==> src/rtl/rc4_pkg.sv <==
// Shared types and defaults for the RC4 key-search scheduler.
package rc4_pkg;

    localparam int unsigned KEY_WIDTH_DEFAULT = 24;
    localparam logic [23:0] KEY_MAX_DEFAULT   = 24'h3FFFFF;

    typedef enum logic [2:0] {
        ST_IDLE,
        ST_RUN,
        ST_DRAIN,
        ST_FOUND,
        ST_EXHAUSTED
    } sched_state_t;

endpackage

==> src/rtl/key_search_scheduler_core_picker.sv <==
// Lowest-index selector over a core mask, plus a popcount of a second mask.
module core_picker #(
    parameter int unsigned NUM_CORES = 4,
    parameter int unsigned IDX_W     = (NUM_CORES > 1) ? $clog2(NUM_CORES) : 1,
    parameter int unsigned CNT_W     = $clog2(NUM_CORES + 1)
) (
    input  logic [NUM_CORES-1:0] sel_mask,
    input  logic [NUM_CORES-1:0] cnt_mask,
    output logic [IDX_W-1:0]     pick_idx_c,
    output logic [CNT_W-1:0]     pick_cnt_c
);

    // Scan from the top so the lowest set index wins; count set bits of cnt_mask.
    always_comb begin
        pick_idx_c = '0;
        pick_cnt_c = '0;
        for (int i = NUM_CORES - 1; i >= 0; i--) begin
            if (sel_mask[i]) begin
                pick_idx_c = IDX_W'(i);
            end
        end
        for (int i = 0; i < NUM_CORES; i++) begin
            pick_cnt_c = pick_cnt_c + CNT_W'(cnt_mask[i]);
        end
    end

endmodule

==> src/rtl/key_search_scheduler.sv <==
// Dispatches candidate RC4 keys to idle cores and stops all cores on the first hit.
module key_search_scheduler
    import rc4_pkg::*;
#(
    parameter int unsigned          NUM_CORES = 4,
    parameter int unsigned          KEY_WIDTH = KEY_WIDTH_DEFAULT,
    parameter logic [KEY_WIDTH-1:0] KEY_MAX   = KEY_WIDTH'(KEY_MAX_DEFAULT)
) (
    input  logic                           clk,
    input  logic                           reset_n,
    input  logic                           start,
    input  logic                           stop,
    input  logic [NUM_CORES-1:0]           core_done,
    input  logic [NUM_CORES-1:0]           core_found,
    output logic [NUM_CORES-1:0]           core_start,
    output logic [NUM_CORES*KEY_WIDTH-1:0] core_key,
    output logic                           core_abort,
    output logic                           busy,
    output logic                           found,
    output logic [KEY_WIDTH-1:0]           found_key,
    output logic                           exhausted,
    output logic [KEY_WIDTH:0]             keys_done
);

    localparam int unsigned IDX_W = (NUM_CORES > 1) ? $clog2(NUM_CORES) : 1;
    localparam int unsigned CNT_W = $clog2(NUM_CORES + 1);
    localparam int unsigned NK_W  = KEY_WIDTH + 1;
    // Extra top bit lets next_key step past an all-ones KEY_MAX without wrapping.
    localparam logic [NK_W-1:0] KEY_LIMIT = {1'b0, KEY_MAX};

    sched_state_t         state_q, state_n;
    logic [NK_W-1:0]      next_key_q, next_key_n;
    logic [NUM_CORES-1:0] busy_mask_q, busy_mask_n;
    logic [NUM_CORES-1:0] core_start_q, core_start_n;
    logic [KEY_WIDTH-1:0] core_key_q [NUM_CORES];
    logic [KEY_WIDTH-1:0] core_key_n [NUM_CORES];
    logic                 core_abort_q, core_abort_n;
    logic                 busy_q, busy_n;
    logic                 found_q, found_n;
    logic [KEY_WIDTH-1:0] found_key_q, found_key_n;
    logic                 exhausted_q, exhausted_n;
    logic [NK_W-1:0]      keys_done_q, keys_done_n;

    logic [NUM_CORES-1:0] done_valid_c, found_valid_c, idle_mask_c;
    logic [IDX_W-1:0]     idle_idx_c, found_idx_c;
    logic [CNT_W-1:0]     done_cnt_c, found_cnt_c;
    logic                 found_hit_c, can_dispatch_c;

    // Done pulses from cores we never started are dropped here.
    assign done_valid_c   = core_done & busy_mask_q;
    assign found_valid_c  = done_valid_c & core_found;
    assign idle_mask_c    = ~busy_mask_q;
    assign found_hit_c    = (found_cnt_c != '0);
    assign can_dispatch_c = (|idle_mask_c) && (next_key_q <= KEY_LIMIT);

    // Idle-core selection and completion count.
    core_picker #(.NUM_CORES(NUM_CORES), .IDX_W(IDX_W), .CNT_W(CNT_W)) u_idle_pick (
        .sel_mask   (idle_mask_c),
        .cnt_mask   (done_valid_c),
        .pick_idx_c (idle_idx_c),
        .pick_cnt_c (done_cnt_c)
    );

    // Found-priority encoding: lowest-index winner.
    core_picker #(.NUM_CORES(NUM_CORES), .IDX_W(IDX_W), .CNT_W(CNT_W)) u_found_pick (
        .sel_mask   (found_valid_c),
        .cnt_mask   (found_valid_c),
        .pick_idx_c (found_idx_c),
        .pick_cnt_c (found_cnt_c)
    );

    // State and output registers.
    always_ff @(posedge clk or negedge reset_n) begin
        if (!reset_n) begin
            state_q      <= ST_IDLE;
            next_key_q   <= '0;
            busy_mask_q  <= '0;
            core_start_q <= '0;
            for (int i = 0; i < NUM_CORES; i++) begin
                core_key_q[i] <= '0;
            end
            core_abort_q <= 1'b0;
            busy_q       <= 1'b0;
            found_q      <= 1'b0;
            found_key_q  <= '0;
            exhausted_q  <= 1'b0;
            keys_done_q  <= '0;
        end else begin
            state_q      <= state_n;
            next_key_q   <= next_key_n;
            busy_mask_q  <= busy_mask_n;
            core_start_q <= core_start_n;
            core_key_q   <= core_key_n;
            core_abort_q <= core_abort_n;
            busy_q       <= busy_n;
            found_q      <= found_n;
            found_key_q  <= found_key_n;
            exhausted_q  <= exhausted_n;
            keys_done_q  <= keys_done_n;
        end
    end

    // Next-state, dispatch and completion bookkeeping.
    always_comb begin
        state_n      = state_q;
        next_key_n   = next_key_q;
        busy_mask_n  = busy_mask_q;
        core_start_n = '0;
        core_key_n   = core_key_q;
        core_abort_n = 1'b0;
        found_n      = found_q;
        found_key_n  = found_key_q;
        exhausted_n  = exhausted_q;
        keys_done_n  = keys_done_q;

        case (state_q)
            ST_IDLE, ST_FOUND, ST_EXHAUSTED: begin
                // A fresh search dispatches key 0 to core 0 immediately.
                if (start) begin
                    found_n         = 1'b0;
                    exhausted_n     = 1'b0;
                    keys_done_n     = '0;
                    busy_mask_n     = '0;
                    busy_mask_n[0]  = 1'b1;
                    core_start_n[0] = 1'b1;
                    core_key_n[0]   = '0;
                    next_key_n      = NK_W'(1);
                    state_n         = (NK_W'(1) > KEY_LIMIT) ? ST_DRAIN : ST_RUN;
                end
            end
            ST_RUN, ST_DRAIN: begin
                if (found_hit_c) begin
                    found_n      = 1'b1;
                    found_key_n  = core_key_q[found_idx_c];
                    core_abort_n = 1'b1;
                    busy_mask_n  = '0;
                    keys_done_n  = keys_done_q + NK_W'(done_cnt_c);
                    state_n      = ST_FOUND;
                end else if (stop) begin
                    core_abort_n = 1'b1;
                    busy_mask_n  = '0;
                    state_n      = ST_IDLE;
                end else begin
                    keys_done_n = keys_done_q + NK_W'(done_cnt_c);
                    busy_mask_n = busy_mask_q & ~done_valid_c;
                    if (state_q == ST_RUN) begin
                        // Idle mask comes from the registered busy bits, so a core
                        // finishing this cycle is only re-dispatched next cycle.
                        if (can_dispatch_c) begin
                            busy_mask_n[idle_idx_c]  = 1'b1;
                            core_start_n[idle_idx_c] = 1'b1;
                            core_key_n[idle_idx_c]   = next_key_q[KEY_WIDTH-1:0];
                            next_key_n               = next_key_q + NK_W'(1);
                        end
                        if (next_key_n > KEY_LIMIT) begin
                            state_n = ST_DRAIN;
                        end
                    end else if (busy_mask_n == '0) begin
                        exhausted_n = 1'b1;
                        state_n     = ST_EXHAUSTED;
                    end
                end
            end
            default: begin
                state_n = ST_IDLE;
            end
        endcase

        busy_n = (state_n == ST_RUN) || (state_n == ST_DRAIN);
    end

    // Flatten per-core keys onto the output bus.
    for (genvar g = 0; g < NUM_CORES; g++) begin : g_key_out
        assign core_key[g*KEY_WIDTH +: KEY_WIDTH] = core_key_q[g];
    end

    assign core_start = core_start_q;
    assign core_abort = core_abort_q;
    assign busy       = busy_q;
    assign found      = found_q;
    assign found_key  = found_key_q;
    assign exhausted  = exhausted_q;
    assign keys_done  = keys_done_q;

endmodule

==> config.mk <==
export PLATFORM = ihp-sg13g2
export DESIGN_NAME = key_search_scheduler
export DESIGN_NICKNAME = d
export VERILOG_FILES = /design/src/rtl/rc4_pkg.sv /design/src/rtl/key_search_scheduler_core_picker.sv /design/src/rtl/key_search_scheduler.sv
export SDC_FILE = /design/constraint.sdc
export NUM_CORES = 1
export LEC_CHECK = 0
export BUFFER_PORTS_ARGS = -buffer_cell sg13g2_buf_2
export CAP_MARGIN = 20
export CORE_MARGIN = 22
export CORE_UTILIZATION = 52
export CTS_BUF_LIST = sg13g2_buf_8
export DETAILED_ROUTE_END_ITERATION = 10
export PLACE_DENSITY = 0.77
export SYNTH_ARGS = -nofsm -noshare
export SYNTH_HDL_FRONTEND = slang
export SYNTH_SLANG_ARGS = --single-unit
==> constraint.sdc <==
create_clock -name clk -period 1.4 [get_ports clk]
set_input_delay 0.14 -clock clk [delete_from_list [all_inputs] [get_ports clk]]
set_output_delay 0.14 -clock clk [all_outputs]
set_load 0.01 [all_outputs]
=== Word-level counts from Yosys, hierarchy flattened ===
Cells that the tools add are included.

* Logic and storage cells: 140
* Output and inout bits: 153
* Input bits: 12
* Flip-flop bits (word level): 185

* Add/sub/neg operators: 8
* Bitwise gates (word level): 10
* Multiplexer cells: 67
* Equality and inequality tests: 15
* Order comparisons: 7
* Reductions and logical operators: 19

{| class="wikitable"
|+ Operators with widths
! kind !! count
|-
| two-way mux 96 bit || 4
|-
| two-way mux 25 bit || 12
|-
| case mux 25 bit (2 select lines) || 2
|-
| bitwise mux 96 bit || 1
|-
| two-way mux 24 bit || 4
|-
| binary-select mux 24 bit (select 2 bit) || 1
|-
| demux 24 bit (select 2 bit) || 1
|-
| case mux 24 bit (2 select lines) || 1
|-
| two-way mux 4 bit || 9
|-
| adder 25 x 1 -> 25 bit, second input constant || 1
|-
| adder 25 x 3 -> 25 bit || 1
|-
| > comparator 25 x 22 -> 1 bit, second input constant || 1
|-
| less-or-equal comparator 25 x 22 -> 1 bit, second input constant || 1
|-
| two-way mux 3 bit || 7
|-
| two-way mux 2 bit || 8
|-
| != test 2 bit, second input constant || 8
|-
| adder 3 x 1 -> 3 bit || 4
|-
| AND 4 bit || 3
|-
| AND reduction 6 bit || 2
|-
| two-way mux 1 bit || 11
|-
| AND reduction 5 bit || 2
|-
| equality test 3 x 2 -> 1 bit, second input constant || 3
|-
| inverter 4 bit || 2
|-
| case mux 4 bit (2 select lines) || 1
|-
| other kinds (25) || 36
|}

=== Longest topological paths before layout ===
* Depth after elaboration: 16
* Mapped depth: 12
* Mapped depth without buffers: 6

=== Modules after synthesis ===
A second synthesis with hierarchy kept.

* Cell total of the unflattened synthesis: 840
* Area, all modules: 16979.0 µm²

{| class="wikitable"
|+ By module, submodules not included
! module !! times used !! seq. area each (µm²) !! cells each !! area an instance (µm²)
|-
| key_search_scheduler || 1 || 8965.0 || 812 || 16681.4
|-
| core_picker || 2 || 0.0 || 14 || 148.8
|}

=== Worst setup path after synthesis ===
Ideal clock, no wire load.

* Kind: reg-to-reg
* From: register busy_mask_q[1]
* To: register core_key_q (netlist bit core_key[33])
* Cell stages (with the launch flop): 12
* Library setup time: 0.122 ns
* Required time: 1.278 ns
* Setup slack: -0.045 ns
* Period minus slack after synthesis: 1.445 ns
* Path buffers: 6
* Arrival time: 1.323 ns
* Cells stage by stage: dfrbpq_1 > buf_16 > nand3_1 > buf_8 > and4_1 > buf_4 > nand3_1 > buf_2 > nor3_1 > buf_2 > buf_8 > mux2_1

* Word-level cells in the longest chain between the ends: 9
* Elaborated cells on any way between the ends: 20
* Those cells by class: add/sub (3); order compare (2); mux (5); bitwise (5); reduce/logical (5)

{| class="wikitable"
|+ RTL lines
! element !! RTL line !! source
|-
| from (decl) || key_search_scheduler.sv:33 || <nowiki>logic [NUM_CORES-1:0] busy_mask_q, busy_mask_n;</nowiki>
|-
| from (signal assigned) || key_search_scheduler.sv:91 || <nowiki>busy_mask_q <= busy_mask_n;</nowiki>
|-
| parallel branches: the longest is 9 deep, another holds adder 3 x 1 -> 3 bit || - ||
|-
| to (signal assigned) || key_search_scheduler.sv:93 || <nowiki>core_key_q <= core_key_n;</nowiki>
|-
| to (decl) || key_search_scheduler.sv:35 || <nowiki>logic [KEY_WIDTH-1:0] core_key_q [NUM_CORES];</nowiki>
|}

Several ways; the timed one is not identified.
A chain may end at the register's enable or synchronous reset.

=== Worst setup path in the final report ===
* From: register busy_mask_q[2]
* To: register keys_done_q[9] (netlist: keys_done[9])

* Word-level cells in the longest chain between the ends: 7
* Elaborated cells on any way between the ends: 13
* Those cells by class: add/sub (5); eq/ne (1); mux (3); bitwise (2); reduce/logical (2)

{| class="wikitable"
|+ RTL lines
! element !! RTL line !! source
|-
| AND 4 bit * || key_search_scheduler.sv:50 || <nowiki>assign done_valid_c = core_done & busy_mask_q;</nowiki>
|-
| adder 3 x 1 -> 3 bit or AND 4 bit (tied branches) || key_search_scheduler_core_picker.sv:23, key_search_scheduler.sv:51 ||
|-
| adder 3 x 1 -> 3 bit || key_search_scheduler_core_picker.sv:23 || <nowiki>pick_cnt_c = pick_cnt_c + CNT_W'(cnt_mask[i]);</nowiki>
|-
| adder 25 x 3 -> 25 bit or adder 3 x 1 -> 3 bit (tied branches) || key_search_scheduler.sv:137, key_search_scheduler.sv:144, key_search_scheduler_core_picker.sv:23 ||
|-
| two-way mux 25 bit or nonzero test 3 bit (tied branches) || key_search_scheduler.sv:139, key_search_scheduler.sv:53 ||
|-
| two-way mux 25 bit or != test 3 bit (tied branches) || - ||
|-
| case mux 25 bit (2 select lines) or AND reduction 3 bit (tied branches) || - ||
|-
| to (signal assigned) || key_search_scheduler.sv:99 || <nowiki>keys_done_q <= keys_done_n;</nowiki>
|-
| to (decl) || key_search_scheduler.sv:42 || <nowiki>logic [NK_W-1:0] keys_done_q, keys_done_n;</nowiki>
|}

Mark *: on every way between the ends. The rest lies on a longest branch, timed or not. The select of a mux whose other input is x is not followed.

==> flow_summary.toml <==
[run_status]
outcome = "finished with violations"
violations = "max-fanout violations, negative setup slack"

[layout]
diodes = 0
regArea_sq_um = 8970
areaGrowthSynthToFinish_pct = 25.6
multi_input_area_sq_um = 6440
stdcell_count = 1244
fillCellCount = 1502
drive_above_1_share_pct = 26.7
final_area_sq_um = 20900
final_nets = 1249

[die]
coreArea_sq_um = 31800
initial_core_util_pct = 52.4
io_pins = 165
rows = 47
nWellTaps = 0
die-area_sq_um = 49800
die_h_um = 223
die_w_um = 223

[setup_path]
cp-start-kind = "register"
arrival_ns = 1.65
cpPeakStageDelay_ns = 0.21
cp_cell_sequence = "nand4_1 -> buf_2 -> a21oi_2 -> a221oi_1 -> a221oi_1 -> buf_4 -> buf_8 -> nand3_1 -> mux2_1"
critPathCaptureType = "register"
cp_max_fo = 5
path_common_cell = "a221oi_1"
critical_path_class = "reg -> reg"
cp_slowest_cell = "a221oi_1"
worstPathRequired_ns = 1.59

[yosys]
yosys-top-cells-area = "dfrbpq_1 54%, mux2_1 12%, nand2_1 4.0%, a22oi_1 3.1%, o21ai_1 2.6%"
avgSynthCellArea_sq_um = 18.9
netlist_instances = 882
yosysTopAreaCell = "dfrbpq_1"
ys.warnings.count = 1
netlist_area_sq_um = 16700
yosysUniqueCellTypes = 35
yosysTopAreaCellShare_pct = 53.7
ys.flop_type = "dfrbpq_1"
synth_seq_area_share_pct = 53.7
ys_ff_latch = 183

[placement]
finalWeightedCongestion = 0.513
dp_hpwl_um = 27600
placed_cell_area_sq_um = 19000
dp.cells = 1134
io_buffers = 162

[detailed_routing]
routed_wl_um = 36900
wl_per_cell_um = 29.6
metal2_length_um = 20000
drc = 0
drtPass1Iterations = 5
top_layer = "Metal5"
drt_iter0_drc = 437
vias = 7723
viasPerCell = 6.21
postRouteAntennaNets = 0
metal4_length_um = 1160
route.metal3.wl_um = 15700

[global_route]
grt_pass1_wl_um = 53300
globalRouteTotalUtil_pct = 9.36
grt_pass1_vias = 7591
antenna_found_initial = 0
grt_overflow = 0
grt_max_degree = 17

[cts]
clkSlewWorstSetupHoldPaths_ns = 0.03
cts.path.max_buffers = 3
clk_latency_ns = 0.30
cts_tree = "built"
clock-root-buffer = "buf_8"
cts_made_buffers = 49
hold_buffers = 0
htree_levels = 5
cts_sinks = 183

[sta]
setup_viol = 26
slew_headroom_pct = 89.9
rsz0062_at_grt = "yes"
drv_fanout = 1
fin_crit_sh_pct = 104
min_period_ns = 1.46
hold_violations = 0
worst-slew-pin-transition_ns = 0.253
drv_slew = 0
max_freq_ghz = 0.686
skew_ns = 0.00677
worst_slack_ns = -0.0578

[pwr]
vdd_drop_max_uv = 11400
powerDensity_nw_per_um2 = 748
leakage_nw = 843

[flow_run]
maxCapViolations = 0

[worst_hold_path]
worstHoldPathType = "in -> reg"
[through the flow]
step                      TNS (ns)  total power, mW  hold slack (ns)  utilization [%]  setup WS [ns]
after floorplan                  0             9.92            0.237                -        0.00762
after global placement      -0.108             11.0            0.270             59.7        -0.0373
after detailed placement    -0.524             11.0            0.273             59.7        -0.0519
after CTS                  -0.0285             15.1           0.0781             63.6        -0.0174
after global routing         -4.03             16.2           0.0875             65.9         -0.122
final                       -0.501             15.7           0.0912             65.9        -0.0578
[critical path, delay by kind of cell (launching register included)]
family	cells	cell delay, ns
AO/OA/AOI/OAI	3	0.40
buffers and inverters	3	0.37
AND/OR/NAND/NOR	2	0.23
flip-flops	1	0.20
multiplexers	1	0.15
[layer usage]
metal   global-route usage (%)  vias up
Metal5                       0        -
Metal4                       0        6
Metal3                    14.4      227
Metal2                    24.1     3570
Metal1                       -     3920
[layout by cell type (no fill, tap or decap), types with 3 or more instances in the layout]
cell,netlist,final
xor2_1,12,12
nor3_2,2,3
a21oi_2,1,3
xnor2_1,3,3
dfrbpq_2,0,3
nor2_2,0,4
buf_16,1,8
mux2_1,113,113
dfrbpq_1,183,180
nand3_1,45,45
o21ai_1,48,48
a21o_1,14,14
buf_8,14,78
nand2b_1,7,7
buf_1,33,133
and3_1,6,6
nand3b_1,3,3
nor3_1,11,10
nor4_2,2,3
nor2b_1,23,23
a22oi_1,48,48
a221oi_1,4,4
nor2_1,35,31
inv_1,45,54
and2_1,17,16
nand4_1,23,23
nand2_2,0,4
and4_1,6,5
or3_1,6,6
nand2_1,92,88
buf_4,16,6
or4_1,11,11
buf_2,26,217
a21oi_1,27,25
[cell families (layout without fill, tap and decap cells)]
kind of cell	after synthesis	after routing	synth area share, %
AO/OA/AOI/OAI	142	142	8.70
AND/OR/NAND/NOR	293	293	16.0
other	1	2	0.0435
multiplexers	113	113	12.3
XOR/XNOR	15	15	1.31
buffers and inverters	135	496	7.96
flip-flops	183	183	53.7
[power breakdown]
group / internal (mW) / total [mW] / switching, mW
Clock: 2.58 / 4.09 / 1.51
Combinational: 1.85 / 3.79 / 1.95
Sequential: 7.62 / 7.78 / 0.166
Total: 12.0 / 15.7 / 3.62
[cell usage after synthesis (all sizes together) (4+ instances only)]
library cell and count:
a21o 14, a21oi 28, a221oi 4, a22oi 48, and2 18, and3 6, and4 6, buf 90
dfrbpq 183, inv 45, mux2 113, nand2 92, nand2b 7, nand3 45, nand4 23, nor2 35
nor2b 23, nor3 13, nor4 4, o21ai 48, or3 6, or4 11, xor2 12
[area by class of cell]
class	count	area share [%]
tie cells	2	0.0693
flip-flops and latches	183	42.8
clock inverters	9	0.234
clock buffers	49	5.52
repair buffers	393	19.4
multi-input cells	563	30.8
inverters	45	1.17
[timing repair]
item	in CTS	in global routing
gates resized for setup	7	52
setup buffers	4	50
pin swaps	5	48
endpoints found under the hold margin	0	0
setup endpoints to repair	15	131
[final timing paths]
path / cells past startpoint / slack [ns] / from / endpoint
max: 9 / -0.06 / busy_mask_q[2]$_DFFE_PN0P_ / keys_done[9]$_DFFE_PN0P_
min in group asynchronous: 1 / 0.11 / reset_n / core_key[30]$_DFFE_PN0P_
min reg2reg: 2 / 0.28 / found_key[9]$_DFFE_PN0P_ / found_key[9]$_DFFE_PN0P_
max reg2reg: 9 / -0.06 / busy_mask_q[2]$_DFFE_PN0P_ / keys_done[9]$_DFFE_PN0P_
min: 4 / 0.09 / start / state_q[2]$_DFF_PN0_
max in group asynchronous: 4 / 0.80 / reset_n / found_key[14]$_DFFE_PN0P_
[registers in the layout, summed over array words and instances, names as in the netlist, 3 cells and up]
register	flops
found_key	24
core_start	4
busy_mask_q	4
keys_done	25
core_key	94
next_key_q	25
state_q	3
Power figures use the tool's default switching activity.
